$ cat src/rtl/booth_mult_pkg.sv
// Shared definitions for the pipelined radix-4 Booth multiplier.
//   npp(width)          number of Booth partial products for a width
//   ksa_idx(width)      log2 of the power-of-two adder width
//   prod_w(width)       full product width
//   csa_* helpers       row counts for the 3:2 reduction tree
//   booth_digit_e       recoded digit, plus booth_decode() for a 3-bit window
package booth_mult_pkg;

  typedef enum logic [2:0] {
    ZERO,
    P1,
    P2,
    M1,
    M2
  } booth_digit_e;

  function automatic int npp(input int width);
    return width / 2 + 1;
  endfunction

  function automatic int ksa_idx(input int width);
    return $clog2(2 * width);
  endfunction

  function automatic int prod_w(input int width);
    return 2 * width;
  endfunction

  // One 3:2 level turns every full group of three rows into two and passes
  // the leftovers through.
  function automatic int csa_next(input int n);
    return 2 * (n / 3) + n % 3;
  endfunction

  function automatic int csa_rows_at(input int n, input int lvl);
    int r;
    r = n;
    for (int k = 0; k < lvl; k++) r = csa_next(r);
    return r;
  endfunction

  function automatic int csa_levels(input int n);
    int r;
    int l;
    r = n;
    l = 0;
    for (int k = 0; k < 64; k++) begin
      if (r > 2) begin
        r = csa_next(r);
        l = l + 1;
      end
    end
    return l;
  endfunction

  // Window is {b[2i+1], b[2i], b[2i-1]}; 111 is treated as a plain zero.
  function automatic booth_digit_e booth_decode(input logic [2:0] win);
    case (win)
      3'b001, 3'b010: return P1;
      3'b011:         return P2;
      3'b100:         return M2;
      3'b101, 3'b110: return M1;
      default:        return ZERO;
    endcase
  endfunction

endpackage

$ cat src/rtl/booth_pp_gen.sv
// One radix-4 Booth partial-product selector.
//   win_i  3-bit recoding window of the multiplier
//   a_i    multiplicand
//   pp_o   magnitude (a or 2a), bitwise inverted when the digit is negative
//   neg_o  1 for a negative digit; the +1 that completes the negation is
//          added later as a separate row
module booth_pp_gen
  import booth_mult_pkg::*;
#(
  parameter int WIDTH = 7
) (
  input  logic [2:0]       win_i,
  input  logic [WIDTH-1:0] a_i,
  output logic [WIDTH:0]   pp_o,
  output logic             neg_o
);

  booth_digit_e   digit;
  logic [WIDTH:0] mag;

  always_comb begin
    digit = booth_decode(win_i);
    mag   = '0;
    neg_o = 1'b0;
    case (digit)
      P1: mag = {1'b0, a_i};
      P2: mag = {a_i, 1'b0};
      M1: begin
        mag   = {1'b0, a_i};
        neg_o = 1'b1;
      end
      M2: begin
        mag   = {a_i, 1'b0};
        neg_o = 1'b1;
      end
      default: mag = '0;
    endcase
    pp_o = neg_o ? ~mag : mag;
  end

endmodule

$ cat src/rtl/ksa_adder.sv
// Kogge-Stone parallel-prefix adder, width 2**IDX, no carry in/out.
//   x_i, y_i  addends
//   sum_o     x_i + y_i modulo 2**IDX
module ksa_adder #(
  parameter int IDX = 4,
  localparam int W  = 1 << IDX
) (
  input  logic [W-1:0] x_i,
  input  logic [W-1:0] y_i,
  output logic [W-1:0] sum_o
);

  logic [IDX:0][W-1:0] gen;
  logic [IDX:0][W-1:0] prop;

  assign gen[0]  = x_i & y_i;
  assign prop[0] = x_i ^ y_i;

  for (genvar l = 0; l < IDX; l++) begin : g_lvl
    localparam int D = 1 << l;
    for (genvar i = 0; i < W; i++) begin : g_bit
      if (i >= D) begin : g_op
        assign gen[l+1][i]  = gen[l][i] | (prop[l][i] & gen[l][i-D]);
        assign prop[l+1][i] = prop[l][i] & prop[l][i-D];
      end else begin : g_pass
        assign gen[l+1][i]  = gen[l][i];
        assign prop[l+1][i] = prop[l][i];
      end
    end
  end

  // gen[IDX][i] is the carry out of bit i.
  assign sum_o = prop[0] ^ {gen[IDX][W-2:0], 1'b0};

endmodule

$ cat src/rtl/booth_mult_pipe.sv
// Pipelined unsigned radix-4 Booth multiplier with valid/ready handshakes.
//   clk, rst_n            clock, asynchronous active-low reset
//   in_valid, in_ready    input handshake; a, b are the unsigned operands
//   out_valid, out_ready  output handshake; p = a*b, p_zero = (p == 0)
// Stages: S1 operands, S2 compacted Booth rows, S3 reduced + summed product.
// The whole pipe advances together (global stall), so in_ready only looks
// at the last valid bit and out_ready.
module booth_mult_pipe
  import booth_mult_pkg::*;
#(
  parameter int  WIDTH = 7,
  localparam int NPP   = npp(WIDTH)
) (
  input  logic                   clk,
  input  logic                   rst_n,
  input  logic                   in_valid,
  output logic                   in_ready,
  input  logic [WIDTH-1:0]       a,
  input  logic [WIDTH-1:0]       b,
  output logic                   out_valid,
  input  logic                   out_ready,
  output logic [2*WIDTH-1:0]     p,
  output logic                   p_zero
);

  localparam int PROD_W  = prod_w(WIDTH);
  localparam int KSA_IDX = ksa_idx(WIDTH);
  localparam int SUM_W   = 1 << KSA_IDX;
  localparam int ROW_W   = WIDTH + 2;
  localparam int BX_W    = 2 * NPP + 1;
  localparam int NROWS   = NPP + 2;
  localparam int NLVL    = csa_levels(NROWS);

  // Each row is stored as {~neg, pp}, i.e. biased by +2^(WIDTH+1) at its
  // weight instead of being sign-extended. This constant removes the sum of
  // all those biases (modulo the adder width).
  function automatic logic [SUM_W-1:0] sext_corr();
    logic [SUM_W-1:0] acc;
    acc = '0;
    for (int i = 0; i < NPP; i++) begin
      acc = acc + ({{(SUM_W-1){1'b0}}, 1'b1} << (WIDTH + 1 + 2 * i));
    end
    return (~acc) + {{(SUM_W-1){1'b0}}, 1'b1};
  endfunction

  localparam logic [SUM_W-1:0] SEXT_CORR = sext_corr();

  logic advance;

  logic v1_q, v2_q, v3_q;

  logic [WIDTH-1:0] a_q, b_q;
  logic [BX_W-1:0]  bx;
  logic [WIDTH:0]   pp [NPP];
  logic [NPP-1:0]   neg;
  logic [ROW_W-1:0] row_d [NPP];
  logic [ROW_W-1:0] row_q [NPP];
  logic [NPP-1:0]   neg_q;

  logic [SUM_W-1:0] neg_row;
  logic [SUM_W-1:0] wt [NLVL+1][NROWS];
  logic [SUM_W-1:0] sum;

  logic [PROD_W-1:0] p_d, p_q;
  logic              p_zero_d, p_zero_q;

  assign advance  = !v3_q || out_ready;
  assign in_ready = advance;

  // Valid bits shift with their data; an idle input cycle becomes a bubble.
  always_ff @(posedge clk or negedge rst_n) begin
    if (!rst_n) begin
      v1_q <= 1'b0;
      v2_q <= 1'b0;
      v3_q <= 1'b0;
    end else if (advance) begin
      v1_q <= in_valid;
      v2_q <= v1_q;
      v3_q <= v2_q;
    end
  end

  // S1: operands
  always_ff @(posedge clk) begin
    if (advance && in_valid) begin
      a_q <= a;
      b_q <= b;
    end
  end

  // Multiplier with b[-1] = 0 below and zero-extension above, so the top
  // window never yields a negative digit.
  assign bx = {{(BX_W-WIDTH-1){1'b0}}, b_q, 1'b0};

  for (genvar i = 0; i < NPP; i++) begin : g_pp
    booth_pp_gen #(
      .WIDTH(WIDTH)
    ) u_pp (
      .win_i (bx[2*i+2:2*i]),
      .a_i   (a_q),
      .pp_o  (pp[i]),
      .neg_o (neg[i])
    );
    assign row_d[i] = {~neg[i], pp[i]};
  end

  // S2: compacted partial products and their negate bits
  always_ff @(posedge clk) begin
    if (advance && v1_q) begin
      row_q <= row_d;
      neg_q <= neg;
    end
  end

  // Negate bits land at the LSB weight of their own row.
  for (genvar j = 0; j < SUM_W; j++) begin : g_neg
    if ((j % 2 == 0) && (j / 2 < NPP)) begin : g_set
      assign neg_row[j] = neg_q[j/2];
    end else begin : g_clr
      assign neg_row[j] = 1'b0;
    end
  end

  // Level 0 of the reduction tree: NPP weighted rows, negate row, bias fix.
  for (genvar i = 0; i < NPP; i++) begin : g_rows
    assign wt[0][i] = {{(SUM_W-ROW_W){1'b0}}, row_q[i]} << (2 * i);
  end
  assign wt[0][NPP]   = neg_row;
  assign wt[0][NPP+1] = SEXT_CORR;

  // Wallace reduction: per level, full groups of three rows go through a
  // 3:2 compressor, leftovers pass straight through. Everything is modulo
  // 2^SUM_W; the true product fits in PROD_W bits so the wrap is harmless.
  for (genvar l = 0; l < NLVL; l++) begin : g_wt
    localparam int N_IN  = csa_rows_at(NROWS, l);
    localparam int N_GRP = N_IN / 3;
    for (genvar j = 0; j < NROWS; j++) begin : g_row
      if (j < 2 * N_GRP) begin : g_csa
        localparam int B = 3 * (j / 2);
        if (j % 2 == 0) begin : g_s
          assign wt[l+1][j] = wt[l][B] ^ wt[l][B+1] ^ wt[l][B+2];
        end else begin : g_c
          assign wt[l+1][j] = ((wt[l][B] & wt[l][B+1]) |
                               (wt[l][B] & wt[l][B+2]) |
                               (wt[l][B+1] & wt[l][B+2])) << 1;
        end
      end else if (j < N_IN - N_GRP) begin : g_pass
        assign wt[l+1][j] = wt[l][3*N_GRP + j - 2*N_GRP];
      end else begin : g_none
        assign wt[l+1][j] = '0;
      end
    end
  end

  for (genvar j = 0; j < NROWS; j++) begin : g_l0_unused
    if (j >= NROWS) begin : g_never
      assign wt[0][j] = '0;
    end
  end

  ksa_adder #(
    .IDX(KSA_IDX)
  ) u_ksa (
    .x_i   (wt[NLVL][0]),
    .y_i   (wt[NLVL][1]),
    .sum_o (sum)
  );

  assign p_d      = sum[PROD_W-1:0];
  assign p_zero_d = (p_d == '0);

  // S3: result. Only real items update it, so p holds across bubbles and
  // stalls.
  always_ff @(posedge clk or negedge rst_n) begin
    if (!rst_n) begin
      p_q      <= '0;
      p_zero_q <= 1'b0;
    end else if (advance && v2_q) begin
      p_q      <= p_d;
      p_zero_q <= p_zero_d;
    end
  end

  assign out_valid = v3_q;
  assign p         = p_q;
  assign p_zero    = p_zero_q;

endmodule

$ cat config.mk
export PLATFORM = asap7
export DESIGN_NAME = booth_mult_pipe
export DESIGN_NICKNAME = d
export VERILOG_FILES = /design/src/rtl/booth_mult_pkg.sv /design/src/rtl/booth_pp_gen.sv /design/src/rtl/ksa_adder.sv /design/src/rtl/booth_mult_pipe.sv
export SDC_FILE = /design/constraint.sdc
export NUM_CORES = 1
export LEC_CHECK = 0
export ABC_AREA = 1
export BUFFER_PORTS_ARGS = -buffer_cell BUFx2_ASAP7_75t_R
export CAP_MARGIN = 10
export CORE_MARGIN = 1
export CORE_UTILIZATION = 25
export CORNER = WC
export CTS_BUF_LIST = BUFx4_ASAP7_75t_R
export DETAILED_ROUTE_END_ITERATION = 10
export PLACE_DENSITY_LB_ADDON = 0.1
export SYNTH_ARGS = -nofsm -noshare
export SYNTH_HDL_FRONTEND = slang
export SYNTH_SLANG_ARGS = --single-unit
$ cat constraint.sdc
# times in ps, capacitances in fF
create_clock -name clk -period 1070 [get_ports clk]
set_input_delay 53.5 -clock clk [delete_from_list [all_inputs] [get_ports clk]]
set_output_delay 53.5 -clock clk [all_outputs]
set_load 2 [all_outputs]
==> impl_metrics.csv, run 1 <==
group,metric,value,unit
detailed_routing,post_drt_via_cell_ratio,5.71,
setup_path,crit_type,"flop to flop",
sta,tns,0,ps
logic_synthesis,syn_area,68.1,um2
cts,post-cts-setup-buffers,0,
logic_synthesis,netlist_top_cells_area,"DFFHQNx1 (22%), NOR2x1 (11%), DFFASRHQNx1 (10%)",
place,dp_cells,697,
layout,final_cell_mix,"INVx1 (92), NOR2x1 (84), AO21x1 (57)",
sta,fin_crit_sh,81.7,%
cts,cts_hold_buf,16,
logic_synthesis,yosys.area.top_type,"DFFHQNx1",
cts,cts_sinks,70,
floorplan,row_count,60,
layout,final_util,28.5,%
detailed_routing,routedWlPerCell,1.71,um
layout,layoutNonFillerInstCount,729,
global_routing,grt_pass1_wl,2.05,mm
cts,cts.path.max_buffers,2,
global_routing,grt_use_total,4.70,%
floorplan,die_y,18.5,um
logic_synthesis,ys_types,32,
logic_synthesis,synth_ff_type,"DFFHQNx1",
cts,cts-resized-gates,0,
cts,clk_pin_slew,39,ps
detailed_routing,drt_iter0_markers,84,
setup_path,start_kind,"flop",
layout,fin_nets,637,
sta,setup_viol,0,
floorplan,die_w,18.5,um
logic_synthesis,yosysSeqAreaShare,32.3,%
logic_synthesis,netlist_instances,544,
setup_path,critPathCaptureType,"flop",
setup_path,critical_path_buf_inv_count,5,
layout,num-fill-cells,1296,
setup_path,max_stage_delay,136,ps
place,portBuffers,34,
logic_synthesis,synth.avg_cell_area,0.125,um2
floorplan,core,267,um2
sta,layout_min_cycle_time,874,ps
sta,fin_skew,6.95,ps
sta,hold_violations,0,
detailed_routing,drc_errors,0,
floorplan,start_util,25.5,%
sta,fmax,1140,MHz
sta,rsz0062_at_grt,"false",
status,status,"complete, no violations",
layout,area_delta_synth_final,11.8,%
setup_path,cp_slowest_cell,"FAx1",
place,hpwlAfterDp,1.01,mm
global_routing,grt_max_degree,37,
layout,final_common_cell,"INVx1",
logic_synthesis,ys_warn_count,1,
setup_path,critPathMaxFanout,3,
setup_path,cp_top_family,"adder cells",
sta,slew_violations,0,
detailed_routing,antenna_left,0,
detailed_routing,drt-pass1-iter-count,4,
detailed_routing,routed_wl,1.24,mm
sta,relSlewSlack,18.4,%
cts,cts_tree,"done",
floorplan,dieArea,342,um2
cts,cts_buffers,9,
layout,layout-drive-gt1-share,23.8,%
logic_synthesis,synth_top_area_share,22.3,%
cts,htreeDepth,3,
logic_synthesis,ys_async_sr_fraction,25.7,%
worst_hold_path,worstHoldPathType,"input port to flop",
layout,num_antenna_cells,0,
global_routing,grt_overflow,0,
run,maxCapViolations,0,
place,gp_congestion,0.533,
sta,tightestPinTransition,261,ps
global_routing,grt_pass1_vias,4197,
setup_path,critPathArrivalTime,939,ps
detailed_routing,vias,4161,
setup_path,crit_chain,"FAx1 -> INVx1 -> FAx1 -> INVx1 -> NAND3x1 -> NAND2x1 -> INVx1 -> FAx1 -> INVx1 -> AOI21x1 -> OAI21x1 -> OAI21x1 -> INVx1 -> OAI21x1 -> XOR2x1 -> OAI21x1 -> OAI21x1",
logic_synthesis,ys_ff_latch,70,
cts,cts.root.buffer_cell,"BUFx4",
floorplan,ios,35,
cts,clock_latency,95,ps
setup_path,cp_data_required_time,1135,ps
flip-flops by register name, indices dropped and copies added (netlist names):
register,cells
row_q,35
v2_q,1
p,14
v1_q,1
p_zero,1
neg_q,3
b_q,7
out_valid,1
a_q,7
cell type report:
type	count	area [um2]	share of cell area (%)
Multi-Input combinational cell	355	40.1	52.7
Sequential cell	70	22.0	28.9
Inverter	96	4.26	5.59
Timing Repair Buffer	54	3.94	5.17
Tap cell	120	3.50	4.60
Clock buffer	9	0.919	1.21
Tie cell	18	0.787	1.03
Clock inverter	7	0.598	0.785
per-layer routing:
layer | vias to the layer above | GRT usage, % | routed length [um]
M3 | 101 | 9.22 | 601
M6 | 0 | 0 | 0
M7 | - | 0 | 0
M5 | 0 | 1.21 | 23
M2 | 2265 | 10.9 | 560
M1 | 1776 | - | -
M4 | 19 | 1.59 | 58
cell families (layout without fill, tap and decap cells):
group,after synthesis,after routing,synth area share [%]
AO/OA/AOI/OAI,139,139,22.2
XOR/XNOR,41,41,9.79
adder cells (fa/ha/maj),15,15,4.50
buffers and inverters,118,166,8.72
flip-flops,70,70,32.3
other,1,18,0.0642
AND/OR/NAND/NOR,160,160,22.4
cells in the mapped netlist, types with 3 or more instances:
library cell	n
AO21x1	57
AND2x2	15
NOR3x1	4
AOI22x1	3
DFFASRHQNx1	18
XNOR2x2	6
NOR2x1	84
NAND3x1	6
AND3x1	8
OA21x2	10
INVx1	92
DFFHQNx1	52
XOR2x1	6
INVx2	4
BUFx2	21
NAND2x1	31
AO221x1	8
NAND2x2	5
AOI21x1	21
OAI22x1	13
XOR2x2	29
OAI21x1	24
FAx1	15
tightest hold or removal path: cells and delay by family:
kind	cells	cell delay [ps]
buf+inv	2	49
compound gates	1	30
stage by stage:
step / cell area [um2] / hold WS [ps] / setup WS (ps)
2_1_floorplan: 68.8 / 25.3 / 248
3_3_place_gp: 73.4 / 79.1 / 199
3_5_place_dp: 73.4 / 80.5 / 186
4_1_cts: 76.1 / 6.32 / 183
5_1_grt: 76.1 / 2.36 / 147
6_report: 76.1 / 11.8 / 196
final timing paths:
| check | cells past startpoint | end | slack (ps) | from |
|---|---|---|---|---|
| worst min register to register | 1 | row_q[7]$_DFFE_PP_ | 81 | row_q[7]$_DFFE_PP_ |
| worst max register to register | 17 | p_zero$_DFFE_PN0P_ | 196 | row_q[20]$_DFFE_PP_ |
| worst max-delay path | 17 | p_zero$_DFFE_PN0P_ | 196 | row_q[20]$_DFFE_PP_ |
| worst min-delay path | 3 | a_q[5]$_DFFE_PP_ | 12 | a[5] |
| max in group asynchronous | 3 | p[12]$_DFFE_PN0P_ | 1018 | rst_n |
| min in group asynchronous | 3 | p[3]$_DFFE_PN0P_ | 14 | rst_n |
Power of run 1 is not shown: default switching activity piles up to over one toggle a cycle in this logic, so the estimate is an artifact.
==> run 2: changes to the inputs <==
Clock period 1070 ps to 870 ps, I/O delays scaled along.
==> impl_metrics.csv, run 2 (synthesis results as in run 1) <==
group,metric,value,unit
cts,htreeDepth,3,
setup_path,crit_start,"row_q[20]$_DFFE_PP_",
global_routing,grt_use_total,4.72,%
setup_path,r2r_slack,71,ps
layout,largest_reg_flops,35,
detailed_routing,drc_errors,0,
floorplan,row_count,60,
sta,fin_crit_sh,91.8,%
sta,rsz0062_at_grt,"false",
place,gp_congestion,0.513,
layout,regMostFlops,"row_q",
sta,relSlewSlack,16.4,%
sta,holdWs,7.55,ps
global_routing,grt_max_degree,48,
detailed_routing,drt_iter0_markers,82,
detailed_routing,vias,4280,
sta,setup_viol,0,
global_routing,grt_overflow,0,
floorplan,ios,35,
detailed_routing,drt-pass1-iter-count,4,
floorplan,dieArea,342,um2
global_routing,grt_pass1_vias,4179,
layout,final_cell_mix,"INVx1 (92), NOR2x1 (84), BUFx2 (69)",
detailed_routing,routedWlPerCell,1.69,um
sta,layout_min_cycle_time,799,ps
detailed_routing,antenna_left,0,
layout,area_delta_synth_final,13.5,%
setup_path,cp_data_required_time,934,ps
floorplan,start_util,25.5,%
floorplan,die_w,18.5,um
cts,cts.path.max_buffers,2,
cts,clock_latency,95,ps
cts,cts-resized-gates,0,
cts,post-cts-setup-buffers,0,
sta,tightestPinTransition,267,ps
cts,cts_buffers,9,
setup_path,critPathCaptureType,"flop",
setup_path,critPathMaxFanout,3,
cts,cts_tree,"done",
status,status,"complete, no violations",
layout,fin_nets,653,
setup_path,crit_end,"p_zero$_DFFE_PN0P_",
run,maxCapViolations,0,
sta,tns,0,ps
layout,num_antenna_cells,0,
layout,final_common_cell,"INVx1",
sta,slew_violations,0,
worst_hold_path,worstHoldPathType,"input port to asynchronous set/reset pin",
setup_path,r2r-end,"p_zero$_DFFE_PN0P_",
place,place_ws,63.9,ps
place,portBuffers,34,
place,hpwlAfterDp,1.00,mm
cts,clk_pin_slew,37,ps
floorplan,core,267,um2
setup_path,crit_type,"flop to flop",
global_routing,grt_pass1_wl,2.05,mm
sta,fin_skew,7.59,ps
detailed_routing,post_drt_via_cell_ratio,5.74,
cts,cts.root.buffer_cell,"BUFx4",
setup_path,start_kind,"flop",
detailed_routing,routed_wl,1.26,mm
sta,final.setup.worst_slack,71.2,ps
sta,fmax,1250,MHz
cts,cts_hold_buf,30,
floorplan,die_y,18.5,um
cts,cts_sinks,70,
setup_path,r2r-start,"row_q[20]$_DFFE_PP_",
layout,layout-drive-gt1-share,25.8,%
setup_path,critPathArrivalTime,863,ps
setup_path,reg2regPathDepth,17,
sta,hold_violations,0,
## run 2: per-stage QoR
step / utilization (%) / instances / instance area, um2
6_report: 29.0 / 745 / 77.3
4_1_cts: 28.9 / 744 / 77.2
3_3_place_gp: 27.6 / 698 / 73.5
2_1_floorplan: - / 561 / 68.8
3_5_place_dp: 27.6 / 698 / 73.5
5_1_grt: 29.0 / 745 / 77.3
## run 2: critical path, cell delays in order (launching register included)
cell	delay, ps
DFFHQNx1	101
FAx1	105
INVx1	28
FAx1	73
BUFx2	51
OAI21x1	19
NAND2x1	33
INVx1	29
FAx1	68
INVx1	43
AOI21x1	30
OAI21x1	20
OAI21x1	33
INVx1	21
OAI21x1	24
XOR2x1	46
OAI21x1	25
OAI21x1	21
## run 2: how the worst min path moves through the flow
stage	start	to
CTS	b[1]	b_q[1]$_DFFE_PP_
detailed placement	rst_n	p[3]$_DFFE_PN0P_
floorplan	rst_n	out_valid$_DFFE_PN0P_
finish	rst_n	p[8]$_DFFE_PN0P_
global route	rst_n	p[8]$_DFFE_PN0P_
global placement	rst_n	p[1]$_DFFE_PN0P_
## run 2: area by class of cell
cell class              count  area, um2
clock inverters             6      0.481
multi-input cells         355       40.1
repair buffers             70       5.12
fillers                  1298        190
flip-flops and latches     70       22.0
clock buffers              10       1.02
well taps                 120       3.50
tie cells                  18      0.787
inverters                  96       4.26
## run 2: metal layers
layer	vias up	wire (um)	global-route usage, %
M6	0	0	0
M7	-	0	0
M4	19	56	1.61
M3	87	604	9.24
M2	2367	571	11.0
M5	0	24	1.24
M1	1807	-	-
Power of run 2 is left out for the same reason.
==> run 3: changes to the inputs <==
Settings changed: PLACE_DENSITY_LB_ADDON 0.1 to default.
==> impl_metrics.csv, run 3 (synthesis results as in run 1) <==
group,metric,value,unit
status,status,"complete, no violations",
cts,cts_tree,"done",
cts,cts.path.max_buffers,2,
layout,layout-drive-gt1-share,25.5,%
global_routing,m3_usage,6.94,%
setup_path,critPathCaptureType,"flop",
global_routing,use_m4,1.75,%
floorplan,core,267,um2
cts,post-cts-setup-buffers,0,
floorplan,die_w,18.5,um
layout,num-fill-cells,1216,
setup_path,crit_type,"flop to flop",
layout,largest_reg_flops,35,
floorplan,dieArea,342,um2
cts,cts_buffers,9,
global_routing,grt_overflow,0,
worst_hold_path,worstHoldPathType,"input port to asynchronous set/reset pin",
sta,fin_skew,6.65,ps
floorplan,row_count,60,
sta,fmax,1260,MHz
sta,rsz0062_at_grt,"false",
sta,tns,0,ps
sta,slew_violations,0,
floorplan,ios,35,
layout,final_cell_mix,"INVx1 (92), NOR2x1 (84), BUFx2 (67)",
detailed_routing,drt_iter0_markers,93,
setup_path,crit_start,"row_q[20]$_DFFE_PP_",
global_routing,grt.busiest_layer,"M2",
cts,cts_sinks,70,
detailed_routing,vias,4246,
detailed_routing,drc_errors,0,
global_routing,grt_use_m2,10.9,%
global_routing,grt_max_degree,48,
floorplan,start_util,25.5,%
global_routing,grt_pass1_wl,1.86,mm
setup_path,critPathArrivalTime,856,ps
place,portBuffers,34,
sta,tightestPinTransition,253,ps
detailed_routing,drt-pass1-iter-count,3,
global_routing,grt_pass1_vias,3944,
detailed_routing,antenna_left,0,
sta,hold_violations,0,
setup_path,cp_data_required_time,934,ps
layout,area_delta_synth_final,13.2,%
place,hpwlAfterDp,872,um
sta,relSlewSlack,21.1,%
sta,layout_min_cycle_time,792,ps
setup_path,start_kind,"flop",
cts,clock_latency,93,ps
detailed_routing,routedWlPerCell,1.48,um
layout,final_common_cell,"INVx1",
layout,multiInputGateArea,40.1,um2
setup_path,r2r-start,"row_q[20]$_DFFE_PP_",
floorplan,die_y,18.5,um
cts,htreeDepth,3,
layout,final-seq-area,22.0,um2
layout,num_antenna_cells,0,
detailed_routing,post_drt_via_cell_ratio,5.71,
place,gp_congestion,0.529,
cts,clk_pin_slew,35,ps
detailed_routing,routed_wl,1.10,mm
global_routing,grt_use_total,4.17,%
sta,fin_crit_sh,91.0,%
layout,regMostFlops,"row_q",
cts,cts.root.buffer_cell,"BUFx4",
setup_path,critPathMaxFanout,3,
run,maxCapViolations,0,
sta,setup_viol,0,
layout,fin_nets,651,
run 3: final timing paths:
path                                       to  slack, ps  cells past startpoint
setup / recovery           p_zero$_DFFE_PN0P_         78                     17
hold / removal               p[0]$_DFFE_PN0P_          6                      3
setup reg to reg           p_zero$_DFFE_PN0P_         78                     17
hold reg to reg            row_q[7]$_DFFE_PP_         80                      1
max in group asynchronous   p[13]$_DFFE_PN0P_        825                      3
min in group clk             a_q[6]$_DFFE_PP_          7                      3
run 3: metal layers:
layer / share of wire (%) / vias to the layer above / wire (um)
M7: 0 / - / 0
M5: 1.8 / 0 / 20
M2: 49 / 2316 / 536
M3: 43 / 110 / 468
M4: 6.6 / 18 / 72
M6: 0 / 0 / 0
M1: - / 1802 / -
run 3: final cells by class:
type	instances	share of cell area, %
well taps	120	4.54
inverters	96	5.52
clock inverters	6	0.586
multi-input cells	355	52.0
flip-flops and latches	70	28.5
repair buffers	68	6.45
tie cells	18	1.02
clock buffers	10	1.32
run 3: what timing repair did:
item / in CTS / in global routing
resized for setup: 0 / 0
endpoints found under the hold margin: 33 / 7
hold buffers: 23 / 7
run 3: per-stage QoR:
step / worst slack [ps] / util (%) / instance area, um2 / instances / hold WS (ps)
6_report: 78.3 / 28.9 / 77.1 / 743 / 6.03
5_1_grt: 34.8 / 28.9 / 77.1 / 743 / 0.166
4_1_cts: 69.8 / 28.7 / 76.6 / 736 / 0.122
3_5_place_dp: 71.2 / 27.5 / 73.4 / 697 / 70.6
3_3_place_gp: 82.8 / 27.5 / 73.4 / 697 / 69.9
2_1_floorplan: 47.5 / - / 68.8 / 561 / 15.3
run 3: critical path: stages, from the launching register on:
cell and delay (ps):
DFFHQNx1 100, FAx1 103, INVx1 28, FAx1 73, BUFx2 51, OAI21x1 19
NAND2x1 34, INVx1 28, FAx1 68, INVx1 44, AOI21x1 29, OAI21x1 19
OAI21x1 33, INVx1 21, OAI21x1 24, XOR2x1 45, OAI21x1 25, OAI21x1 20
Power of run 3 is left out for the same reason.
